$ cat config.mk
export PLATFORM = asap7
export DESIGN_NAME = ifetch_unit
export DESIGN_NICKNAME = d
export VERILOG_FILES = /design/src/rtl/ifetch_unit.sv
export SDC_FILE = /design/constraint.sdc
export NUM_CORES = 1
export LEC_CHECK = 0
export ABC_AREA = 0
export BUFFER_PORTS_ARGS = -buffer_cell BUFx2_ASAP7_75t_R
export CAP_MARGIN = 20
export CORE_MARGIN = 1.5
export CORE_UTILIZATION = 40
export CORNER = BC
export CTS_CLUSTER_DIAMETER = 30
export CTS_CLUSTER_SIZE = 28
export DETAILED_ROUTE_END_ITERATION = 16
export SETUP_SLACK_MARGIN = 2.0
export SLEW_MARGIN = 20
export SYNTH_ARGS = -nofsm -noshare
export SYNTH_HDL_FRONTEND = slang
export SYNTH_SLANG_ARGS = --single-unit
$ cat constraint.sdc
# times in ps, capacitances in fF
create_clock -name clk -period 490 [get_ports clk]
set_input_delay 98 -clock clk [delete_from_list [all_inputs] [get_ports clk]]
set_output_delay 98 -clock clk [all_outputs]
set_load 3 [all_outputs]
$ cat src/rtl/ifetch_unit.sv
// Multicycle instruction fetch stage: owns the PC, fetches one word at a time over a
// req/ack memory port, hands it to decode with valid/ready and resolves beq/bne via ALU zero.
module ifetch_unit #(
    parameter logic [31:0] PC_RESET = 32'h00000000
) (
    input  logic        clk,
    input  logic        rst,
    output logic        imem_req,
    output logic [31:0] imem_addr,
    input  logic        imem_ack,
    input  logic [31:0] imem_rdata,
    output logic [31:0] instr,
    output logic [31:0] pc_out,
    output logic        instr_valid,
    input  logic        instr_ready,
    input  logic        alu_resolve,
    input  logic        alu_zero
);

    // Handshake: a word transfers to decode on any rising edge where instr_valid and
    // instr_ready are both high; instr/pc_out stay frozen while valid is high and ready low.
    typedef enum logic [1:0] {
        IDLE    = 2'd0,
        FETCH   = 2'd1,
        HOLD    = 2'd2,
        RESOLVE = 2'd3
    } state_t;

    state_t      state;
    state_t      state_next;
    logic [31:0] pc;
    logic [31:0] pc_next;
    logic [31:0] instr_next;
    logic [31:0] pc_out_next;
    logic        is_branch;
    logic [31:0] branch_offset;

    // beq (000100) and bne (000101) differ only in opcode bit 26.
    assign is_branch     = (instr[31:27] == 5'b00010);
    assign branch_offset = {{14{instr[15]}}, instr[15:0], 2'b00};

    always_ff @(posedge clk or posedge rst) begin
        if (rst) begin
            state  <= IDLE;
            pc     <= PC_RESET;
            instr  <= 32'h0;
            pc_out <= 32'h0;
        end else begin
            state  <= state_next;
            pc     <= pc_next;
            instr  <= instr_next;
            pc_out <= pc_out_next;
        end
    end

    always_comb begin
        state_next  = state;
        pc_next     = pc;
        instr_next  = instr;
        pc_out_next = pc_out;
        case (state)
            IDLE: begin
                state_next = FETCH;
            end
            FETCH: begin
                if (imem_ack) begin
                    instr_next  = imem_rdata;
                    pc_out_next = pc;
                    state_next  = HOLD;
                end
            end
            HOLD: begin
                if (instr_ready) begin
                    if (is_branch) begin
                        state_next = RESOLVE;
                    end else begin
                        pc_next    = pc + 32'd4;
                        state_next = FETCH;
                    end
                end
            end
            RESOLVE: begin
                // pc still points at the branch itself here, so both paths add 4.
                if (alu_resolve) begin
                    pc_next    = alu_zero ? (pc + 32'd4 + branch_offset) : (pc + 32'd4);
                    state_next = FETCH;
                end
            end
            default: begin
                state_next = IDLE;
            end
        endcase
    end

    assign imem_req    = (state == FETCH);
    assign instr_valid = (state == HOLD);
    assign imem_addr   = pc;

endmodule

======== After elaboration in Yosys (flattened, before gate mapping) ========
Index checks and enable logic that the tools add are counted.
word-level totals
  bits in registers ....................... 98
  output and inout port bits .............. 98
operators by class
  add/subtract/negate cells ............... 2
  eq/ne operators ......................... 8
  mux-type cells .......................... 10
  reductions and logical operators ........ 5
operators with widths
  kind                     count
  $mux W32                 4
  $pmux W32 S2             1
  $add A32 B3 Y32 const B  1
  $add A32 B32 Y32         1
  $mux W2                  4
  $pmux W2 S4              1
  $eq A5 B2 Y1 const B     1
  $eq A2 B2 Y1 const B     2
  $ne A2 B1 Y1 const B     2
  $ne A2 B2 Y1 const B     2
  $reduce_and A4 Y1        1
  $reduce_and A3 Y1        1
  $eq A2 B1 Y1 const B     1
  $logic_not A2 Y1         1
  $reduce_and A2 Y1        1
  $reduce_bool A2 Y1       1

======== Longest topological paths before layout ========
Gate-level depths: netlist of run 1.
  depth in word-level cells ............... 5
  depth in mapped cells ................... 16
  depth with buffers taken out ............ 15

======== Worst setup path before layout of run 1 ========
OpenSTA, ideal clock, no wires.
  path kind ............................... register to register
  from .................................... reg pc[6] (netlist: imem_addr[6])
  to ...................................... reg pc[31] (netlist: imem_addr[31])
  arrival time ............................ 383.8 ps
  data required time ...................... 474.6 ps
  slack ................................... 90.8 ps
  stages on the path, launching flop included .. 15
  clock period less this slack ............ 399.2 ps
  cells stage by stage .................... DFFASRHQNx1 -> BUFx6f -> OR5x1 -> OR4x1 -> BUFx3 -> OR4x1 -> XNOR2x2 -> AND5x1 -> AO31x2 -> AND2x2 -> AO221x1 -> AND4x1 -> OR3x1 -> AO21x1 -> XNOR2x1
between the ends
  cells in the longest elaborated chain, start to end .. 5
  elaborated cells between the ends (all ways) .. 7
RTL lines
  what                    RTL line  text
  from (decl)             31        logic [31:0] pc;
  from (signal assigned)  50        pc <= pc_next;
  $add A32 B3 Y32 *       77, 85
  $add A32 B32 Y32        85        pc_next = alu_zero ? (pc + 32'd4 + branch_offset) : (pc + 32'd4);
  $mux W32                85
  $mux W32                84        if (alu_resolve) begin
  $pmux W32 S2 *          61        case (state)
Mark *: on every way between the ends. The rest lies on a longest branch, timed or not. The select of a mux whose other input is x is not followed.
A chain may end at the register's enable or synchronous reset.

======== Final worst setup path of run 1 ========
  from .................................... reg pc[4] (netlist: imem_addr[4])
  to ...................................... reg pc[31] (netlist: imem_addr[31])
The elaborated chain is that of the path after synthesis.

==> results of run 1 <==
==> how the worst max path moves through the flow <==
| stage | startpoint | end | slack, ps | depth (start not counted) |
|---|---|---|---|---|
| final | imem_addr[4] | imem_addr[31] | 49 | 12 |
| after global routing | imem_addr[4] | imem_addr[31] | 40 | 12 |
| after CTS | imem_addr[4] | imem_addr[31] | 54 | 12 |
| after detailed placement | imem_addr[4] | imem_addr[31] | 57 | 12 |
| after global placement | imem_addr[4] | imem_addr[31] | 60 | 12 |
| after floorplan | imem_addr[6] | imem_addr[31] | 91 | 14 |
==> area by class of cell <==
class / count / area share, %
well taps: 124 / 2.75
flip-flops and latches: 94 / 27.1
repair buffers: 152 / 8.76
clock buffers: 11 / 0.933
clock inverters: 5 / 0.677
tie cells: 98 / 3.27
multi-input cells: 628 / 52.8
inverters: 109 / 3.64
==> power breakdown <==
group	leakage, nW	internal [mW]	switching (mW)
Combinational	64.8	0.957	0.955
Clock	1.32	0.0685	0.111
Sequential	11.6	0.483	0.122
Total	77.8	1.51	1.19
==> state kept, by name (all words and copies together) (netlist names) <==
register,count
instr,32
state,2
imem_addr,30
pc_out,30
==> Yosys cell counts, types with 2 or more instances <==
cell type | count | area [um2]
BUFx2 | 57 | 4.16
BUFx3 | 8 | 0.700
NOR2x1 | 22 | 1.92
AO221x1 | 6 | 0.875
AOI22x1 | 3 | 0.437
OA211x2 | 17 | 1.98
OA21x2 | 102 | 10.4
XNOR2x2 | 66 | 10.6
OR5x1 | 6 | 0.700
AND2x2 | 25 | 2.19
AND5x1 | 4 | 0.467
AOI21x1 | 22 | 2.57
AO22x1 | 5 | 0.656
OR3x1 | 36 | 3.15
FAx1 | 2 | 0.408
OAI21x1 | 13 | 1.52
NAND2x1 | 77 | 6.74
OR2x2 | 59 | 5.16
OA22x2 | 2 | 0.292
OR4x1 | 16 | 1.63
AO21x1 | 39 | 3.41
MAJx2 | 5 | 0.656
OR3x2 | 3 | 0.306
NOR3x1 | 14 | 2.25
DFFASRHQNx1 | 94 | 35.6
XOR2x2 | 7 | 1.12
AND4x1 | 17 | 1.74
AOI211x1 | 6 | 1.05
NAND3x1 | 8 | 1.28
AO31x2 | 5 | 1.17
OA31x2 | 2 | 0.437
AOI221x1 | 2 | 0.408
AND3x1 | 31 | 2.71
INVx1 | 109 | 4.77
==> through the flow <==
stage	cell area, um2	power (mW)	hold slack, ps
CTS	131	2.71	48.9
floorplan	119	2.26	45.9
global route	131	2.80	50.7
detailed placement	129	2.53	48.7
global placement	129	2.53	48.6
finish	131	2.70	48.0
==> logic make-up after synthesis <==
group / count (synthesis)
and+or+nand+nor: 318
AOI/OAI and AO/OA: 229
buffers and inverters: 175
DFF: 94
xor gates and xnor gates: 74
adders and majority gates: 7
other: 2
==> routing by layer <==
metal / up-vias / routed length (um) / part of all wire, % / global-route usage (%)
M1: 3295 / - / - / -
M2: 4756 / 1080 / 41 / 18.8
M3: 397 / 1270 / 48 / 16.4
M4: 82 / 189 / 7.2 / 2.00
M5: 2 / 89 / 3.4 / 1.79
M6: 0 / 0 / 0 / 0
M7: - / 0 / 0 / 0
==> critical path, delay by kind of cell, from the launching register on <==
family,cells,cell delay [ps]
flip-flops,1,64
AND/OR/NAND/NOR,7,245
XOR/XNOR,2,45
AO/OA/AOI/OAI,3,64
==> cells in the final DEF, fill, tap and decap left out, types with 14 or more instances in the layout <==
cell type	instances
XNOR2x2	66
OR4x1	16
AOI21x1	22
OR2x2	59
AND3x1	30
AO21x1	39
BUFx2	132
OA211x2	17
NAND2x1	77
INVx1	108
NOR3x1	14
AND4x1	17
OA21x2	102
DFFASRHQNx1	94
OR3x1	36
TIEHIx1	94
NOR2x1	22
BUFx3	19
AND2x2	25
==> flow_metrics.env, run 1 <==
export IMPL_outcome="finished, final reports clean"
export IMPL_cts_sinks=94
export IMPL_wirelength_um=2640
export IMPL_seq_area_frac_synth_pct=31.0
export IMPL_finalCritPeriodShare_pct=90.1
export IMPL_synth_simple_area_share_pct=26.3
export IMPL_area_growth_pct=14.3
export IMPL_r2r_start="imem_addr[4]"
export IMPL_hold_violations=0
export IMPL_fin_crit_ps=441
export IMPL_worst_setup_path_end_kind="register"
export IMPL_postCtsHoldBufs=0
export IMPL_finalMaxSlewViolations=0
export IMPL_fmax_ghz=2.27
export IMPL_post_drt_wl_per_cell_um=2.16
export IMPL_gr_usage_all_layers_pct=8.01
export IMPL_slew_headroom_pct=38.3
export IMPL_ys_seq_elements=94
export IMPL_clk_pin_slew_worst_paths_ps=22
export IMPL_r2r_cells=12
export IMPL_critPathArrivalTime_ps=478
export IMPL_globalplace_congestion=0.588
export IMPL_drtAntennaViolNets=0
export IMPL_placed_cells=1205
export IMPL_r2r_slack_ps=49
export IMPL_leakagePower_nw=77.8
export IMPL_cts_root_buf="BUFx4"
export IMPL_worst_slack_ps=48.7
export IMPL_cts_made_buffers=9
export IMPL_required_ps=527
export IMPL_setup_viol_count_final=0
export IMPL_synth_flop_cell="DFFASRHQNx1"
export IMPL_fillCellCount=1578
export IMPL_grt_pass1_wl_um=4100
export IMPL_setup_tns_ps=0
export IMPL_synth_xor_xnor_area_share_pct=10.3
export IMPL_clk_latency_ps=52
export IMPL_tightest_slew_ps=198
export IMPL_cp_slowest_cell="DFFASRHQNx1"
export IMPL_max_stage_delay_ps=64
export IMPL_drcViolationCount=0
export IMPL_layout_nets=1132
export IMPL_path_max_fanout=17
export IMPL_synth_comb_area_leader="simple AND/OR/NAND/NOR gates"
export IMPL_crit_top_cell="OR4x1"
export IMPL_stdcell_count=1221
export IMPL_ys_types=43
export IMPL_dp_slack_ps=57.4
export IMPL_rows=62
export IMPL_synth_compound_area_share_pct=22.8
export IMPL_whs_path_depth=2
export IMPL_drtIter0Drc=155
export IMPL_die_h_um=19.9
export IMPL_cts_tree="built"
export IMPL_worstSetupPathType="register to register"
export IMPL_cts_resized=0
export IMPL_vias_per_cell=6.99
export IMPL_drive_gt1_share_pct=42.7
export IMPL_synth_area_um2=115
export IMPL_ys_warn_count=1
export IMPL_peakVddDrop_uv=5380
export IMPL_power_density_mw_per_mm2=20500
export IMPL_cap_violations=0
export IMPL_coreArea_um2=283
export IMPL_antenna_cells=0
export IMPL_clock_skew_final_ps=5.01
export IMPL_fin_util_pct=46.4
export IMPL_via_count=8532
export IMPL_grt_setup_unrepaired="false"
export IMPL_multi_input_area_um2=69.3
export IMPL_startpoint_type="register"
export IMPL_synthAdderAreaFrac_pct=0.927
export IMPL_grt_max_degree=53
export IMPL_start_util_pct=40.6
export IMPL_grt_pass1_vias=7823
export IMPL_synth_cells=899
export IMPL_hp_start="imem_addr[31]"
export IMPL_min_path_type="register to register"
export IMPL_die_x_um=19.9
export IMPL_die_area_um2=398
export IMPL_first_pass_iters=4
export IMPL_synth_area_per_cell_um2=0.128
export IMPL_ctsLongestPathBuffers=2
export IMPL_cts_setup_buffers=0
export IMPL_regArea_um2=35.6
export IMPL_min_to="pc_out[31]"
export IMPL_htreeDepth=3
export IMPL_io_buffers=131
export IMPL_reg2reg_to="imem_addr[31]"
export IMPL_synth_async_sr_flop_share_pct=100
export IMPL_grt_ovfl_total=0
export IMPL_hpwl_um=1980
export IMPL_crit_chain="OR5x1, OR4x1, OR4x1, XNOR2x2, AND5x1, AO31x2, AND2x2, AO221x1, AND4x1, OR3x1, AO21x1, XNOR2x1"
export IMPL_io_pins=136
Note: power is estimated with default switching activity, not from simulation.
==> run 2, diff against run 1 <==
Settings changed: CTS_BUF_LIST from default to BUFx8_ASAP7_75t_R.
==> run 2 against run 1 <==
Against the previous run: flip-flop and latch count did not move; sequential power about the same; clock skew decreased by 0.62 ps; critical path type unchanged.
==> flow_metrics.env, run 2 (synthesized netlist as in run 1, its figures left out) <==
export IMPL_io_pins=136
export IMPL_hpwl_um=1980
export IMPL_cts_made_buffers=9
export IMPL_min_path_type="register to register"
export IMPL_r2r_start="imem_addr[4]"
export IMPL_grt_pass1_vias=7801
export IMPL_postCtsHoldBufs=0
export IMPL_worst_setup_path_end_kind="register"
export IMPL_p_total_mw=2.73
export IMPL_fin_crit_ps=440
export IMPL_first_pass_iters=4
export IMPL_r2r_cells=12
export IMPL_crit_chain="OR5x1, OR4x1, OR4x1, XNOR2x2, AND5x1, AO31x2, AND2x2, AO221x1, AND4x1, OR3x1, AO21x1, XNOR2x1"
export IMPL_cp_top_family="simple AND/OR/NAND/NOR gates"
export IMPL_post_drt_wl_per_cell_um=2.15
export IMPL_finalCritPeriodShare_pct=89.9
export IMPL_globalplace_congestion=0.588
export IMPL_cts_root_buf="BUFx8"
export IMPL_fmax_ghz=2.27
export IMPL_gr_usage_all_layers_pct=8.01
export IMPL_grt_setup_unrepaired="false"
export IMPL_power_switching_mw=1.19
export IMPL_drtIter0Drc=148
export IMPL_clk_pin_slew_worst_paths_ps=15
export IMPL_die_area_um2=398
export IMPL_area_growth_pct=14.7
export IMPL_largest_register="instr"
export IMPL_min_to="pc_out[31]"
export IMPL_die_h_um=19.9
export IMPL_leakagePower_nw=78.2
export IMPL_layout_commonest_cell="BUFx2"
export IMPL_cp_slowest_cell="OR4x1"
export IMPL_layout_nets=1132
export IMPL_required_ps=518
export IMPL_crit_top_cell="OR4x1"
export IMPL_drcViolationCount=0
export IMPL_final_cell_mix="131 x BUFx2, 109 x INVx1, 102 x OA21x2"
export IMPL_comb_power_share_pct=70.1
export IMPL_p_sw_share_pct=43.7
export IMPL_slew_headroom_pct=38.1
export IMPL_cts_resized=0
export IMPL_worstSetupPathType="register to register"
export IMPL_hp_start="imem_addr[31]"
export IMPL_io_buffers=131
export IMPL_rows=62
export IMPL_p_seq_share_pct=22.3
export IMPL_clock_skew_final_ps=4.39
export IMPL_fillCellCount=1575
export IMPL_drtAntennaViolNets=0
export IMPL_vias_per_cell=6.99
export IMPL_cap_violations=0
export IMPL_setup_tns_ps=0
export IMPL_drive_gt1_share_pct=42.6
export IMPL_start_util_pct=40.6
export IMPL_cts_setup_buffers=0
export IMPL_coreArea_um2=283
export IMPL_htreeDepth=3
export IMPL_largest_reg_flops=32
export IMPL_peakVddDrop_uv=5410
export IMPL_whs_path_depth=2
export IMPL_reg2reg_to="imem_addr[31]"
export IMPL_setup_viol_count_final=0
export IMPL_grt_pass1_wl_um=4100
export IMPL_outcome="finished, final reports clean"
export IMPL_startpoint_type="register"
export IMPL_finalMaxSlewViolations=0
export IMPL_cts_sinks=94
export IMPL_via_count=8531
export IMPL_max_stage_delay_ps=64
export IMPL_ctsLongestPathBuffers=2
export IMPL_wirelength_um=2630
export IMPL_pwr_share_clk_pct=7.6
export IMPL_grt_ovfl_total=0
export IMPL_power_density_mw_per_mm2=20700
export IMPL_path_max_fanout=17
export IMPL_tightest_slew_ps=198
export IMPL_die_x_um=19.9
export IMPL_critPathArrivalTime_ps=468
export IMPL_antenna_cells=0
export IMPL_grt_max_degree=53
export IMPL_intPower_mw=1.53
export IMPL_path_buf_inv=0
export IMPL_hold_violations=0
export IMPL_clk_latency_ps=44
export IMPL_cts_tree="built"
export IMPL_r2r_slack_ps=50
==> run 2: cell types whose count changed in the layout (fill, tap and decap cells not counted) <==
cell    delta
BUFx4      -9
BUFx12     -1
INVx2      +1
BUFx8      +9
INVx1      +1
BUFx2      -1
==> run 2: through the flow <==
stage	std cells	utilization, %	area, um2	setup WS [ps]	hold slack, ps
after global placement	1205	45.7	129	59.8	48.6
after global routing	1221	46.6	132	41.3	50.3
after detailed placement	1205	45.7	129	57.4	48.7
after floorplan	995	-	119	90.8	45.9
final	1221	46.6	132	49.7	47.9
after CTS	1221	46.6	132	55.0	48.7
==> run 2: layout make-up <==
| type | instances | area (um2) | area share (%) |
|---|---|---|---|
| clock buffers | 9 | 1.57 | 1.20 |
| inverters | 109 | 4.78 | 3.63 |
| clock inverters | 7 | 0.991 | 0.753 |
| repair buffers | 152 | 11.5 | 8.73 |
| well taps | 124 | 3.62 | 2.74 |
| tie cells | 98 | 4.29 | 3.25 |
| flip-flops and latches | 94 | 35.6 | 27.1 |
| multi-input cells | 628 | 69.3 | 52.6 |
==> run 2: power by group through the flow <==
stage                     registers, mW  logic [mW]  clock network, mW
after CTS                         0.609        1.92              0.210
after floorplan                   0.557        1.70                  0
after global placement            0.616        1.91                  0
after global routing              0.618        1.99              0.219
after detailed placement          0.617        1.92                  0
final                             0.608        1.91              0.206
==> run 2: worst max-delay path by stage <==
stage               endpoint         start  cells after the start  slack, ps
3_3_place_gp   imem_addr[31]  imem_addr[4]                     12         60
2_1_floorplan  imem_addr[31]  imem_addr[6]                     14         91
4_1_cts        imem_addr[31]  imem_addr[4]                     12         55
3_5_place_dp   imem_addr[31]  imem_addr[4]                     12         57
5_1_grt        imem_addr[31]  imem_addr[4]                     12         41
6_report       imem_addr[31]  imem_addr[4]                     12         50
==> run 2: worst reg2reg max path, stage delays in order (launching register included) <==
cell and delay [ps]:
DFFASRHQNx1 62, OR5x1 41, OR4x1 64, OR4x1 56, XNOR2x2 30, AND5x1 32, AO31x2 20, AND2x2 18
AO221x1 28, AND4x1 30, OR3x1 14, AO21x1 16, XNOR2x1 16
==> run 2: layer usage <==
metal / up-vias / track usage, % / share of wire, % / routed length, um
M7: - / 0 / 0 / 0
M4: 86 / 2.03 / 7.3 / 192
M1: 3295 / - / - / -
M6: 0 / 0 / 0 / 0
M5: 2 / 1.91 / 3.6 / 94
M2: 4729 / 18.8 / 41 / 1080
M3: 419 / 16.2 / 48 / 1260
==> run 3, diff against run 2 <==
Settings changed: CTS_CLUSTER_SIZE 28 to 24.
Clock period 490 ps to 366 ps, I/O delays scaled along.
==> run 3 against run 2 <==
Against the previous run: the run now ends with setup timing unresolved; register-to-register slack worse by 67 ps; setup slack worse by 67 ps; clock power up 44%; combinational power up 49%; die area unchanged; utilization up 3.2 points; non-clock buffer count up 91; via count up 5.8%; design area up 6.9%; worst hold slack worse by 7.1 ps; largest cell class unchanged; global-route usage up 0.24 points.
==> flow_metrics.env, run 3 (synthesized netlist as in run 1, its figures left out) <==
export IMPL_io_buffers=131
export IMPL_path_max_fanout=8
export IMPL_slew_headroom_pct=58.4
export IMPL_drcViolationCount=0
export IMPL_pwr_share_clk_pct=7.6
export IMPL_intPower_mw=2.25
export IMPL_die_h_um=19.9
export IMPL_wirelength_um=2710
export IMPL_ctsLongestPathBuffers=2
export IMPL_startpoint_type="register"
export IMPL_start_util_pct=40.6
export IMPL_cap_violations=0
export IMPL_power_density_mw_per_mm2=27800
export IMPL_die_area_um2=398
export IMPL_setup_tns_ps=-120
export IMPL_fin_util_pct=49.8
export IMPL_leakagePower_nw=88.5
export IMPL_fmax_ghz=2.61
export IMPL_drive_gt1_share_pct=47.5
export IMPL_multi_input_area_um2=69.5
export IMPL_required_ps=404
export IMPL_htreeDepth=3
export IMPL_crit_chain="OR5x1, BUFx3, OR5x1, XNOR2x2, NOR2x1, OA211x2, OA211x2, OR3x2, AO221x2, AO21x1, OA21x2, OR3x1, OA211x2"
export IMPL_layout_nets=1223
export IMPL_path_buf_inv=1
export IMPL_hpwl_um=2090
export IMPL_fillCellCount=1579
export IMPL_grt_setup_unrepaired="true"
export IMPL_globalplace_congestion=0.569
export IMPL_worstSetupPathType="register to register"
export IMPL_finalMaxSlewViolations=0
export IMPL_vias_per_cell=6.88
export IMPL_finalCritPeriodShare_pct=105
export IMPL_coreArea_um2=283
export IMPL_first_pass_iters=4
export IMPL_p_sw_share_pct=42.4
export IMPL_cts_made_buffers=9
export IMPL_critPathArrivalTime_ps=421
export IMPL_p_seq_share_pct=19.7
export IMPL_min_path_type="primary input to register"
export IMPL_drtAntennaViolNets=0
export IMPL_max_stage_delay_ps=51
export IMPL_clk_pin_slew_worst_paths_ps=18
export IMPL_final_cell_mix="131 x BUFx2, 107 x INVx1, 102 x OA21x2"
export IMPL_crit_top_cell="OA211x2"
export IMPL_io_pins=136
export IMPL_cts_root_buf="BUFx8"
export IMPL_grt_pass1_wl_um=4220
export IMPL_via_count=9028
export IMPL_postCtsHoldBufs=0
export IMPL_rows=62
export IMPL_peakVddDrop_uv=7390
export IMPL_dp_slack_ps=-22.7
export IMPL_clock_skew_final_ps=4.29
export IMPL_cts_sinks=94
export IMPL_regArea_um2=35.6
export IMPL_comb_power_share_pct=72.7
export IMPL_cp_slowest_cell="DFFASRHQNx1"
export IMPL_gr_usage_all_layers_pct=8.25
export IMPL_hold_violations=0
export IMPL_area_growth_pct=22.7
export IMPL_outcome="finished with violations"
export IMPL_violations="setup timing"
export IMPL_fin_crit_ps=383
export IMPL_power_switching_mw=1.66
export IMPL_die_x_um=19.9
export IMPL_worst_setup_path_end_kind="register"
export IMPL_cts_tree="built"
export IMPL_largest_reg_flops=32
export IMPL_r2r_slack_ps=-17
export IMPL_grt_ovfl_total=0
export IMPL_worst_slack_ps=-17.1
export IMPL_clk_latency_ps=45
export IMPL_largest_register="instr"
export IMPL_layout_commonest_cell="BUFx2"
export IMPL_setup_viol_count_final=13
export IMPL_drtIter0Drc=180
export IMPL_post_drt_wl_per_cell_um=2.06
export IMPL_cp_top_family="compound AO/OA/AOI/OAI gates"
export IMPL_grt_max_degree=43
export IMPL_tightest_slew_ps=133
export IMPL_antenna_cells=0
export IMPL_grt_pass1_vias=8236
## run 3: path summary, 6_finish.rpt
path                          startpoint       endpoint  depth (start not counted)
max                         imem_addr[2]  imem_addr[29]                         13
min                        imem_rdata[7]       instr[7]                          2
max reg2reg                 imem_addr[2]  imem_addr[29]                         13
min reg2reg                imem_addr[31]     pc_out[31]                          2
max in group asynchronous            rst     pc_out[12]                          3
min in group asynchronous            rst     pc_out[24]                          2
## run 3: final cells by class
| class | count | share of cell area (%) |
|---|---|---|
| Multi-Input combinational cell | 628 | 49.4 |
| Sequential cell | 94 | 25.3 |
| Timing Repair Buffer | 243 | 14.2 |
| Inverter | 109 | 3.41 |
| Tie cell | 98 | 3.04 |
| Tap cell | 124 | 2.57 |
| Clock buffer | 9 | 1.12 |
| Clock inverter | 7 | 0.963 |
## run 3: timing repair
action | 4_1_cts | 5_1_grt
pin swaps | 16 | 2
resized for setup | 6 | 1
setup buffers | 7 | 3
setup endpoints to repair | 13 | 14
gates cloned | 0 | 0
## run 3: metrics by stage
step                area, um2  total power [mW]  cells  hold WS [ps]
finish                    141              3.92   1312          40.8
global route              141              4.06   1312          39.2
CTS                       141              3.92   1309          39.7
detailed placement        137              3.60   1286          48.9
global placement          137              3.58   1286          49.0
floorplan                 119              3.03    995          45.9
## run 3: worst register-to-register path, delay by kind of cell (launching register included)
kind            cells  stage delay (ps)
flops               1               51
buf+inv             1               22
simple gates        5              139
compound gates      6              143
xor+xnor            1               25
## run 3: metal layers
metal / track usage, % / wire [um]
M7: 0 / 0
M6: 0 / 0
M5: 1.62 / 86
M4: 2.11 / 217
M3: 17.0 / 1320
M2: 19.4 / 1080
## run 3: power groups by stage
stage	clock network (mW)	logic [mW]	registers [mW]
after CTS	0.302	2.85	0.774
final	0.297	2.85	0.773
after global placement	0	2.80	0.783
after detailed placement	0	2.81	0.785
after global routing	0.312	2.97	0.784
after floorplan	0	2.28	0.746
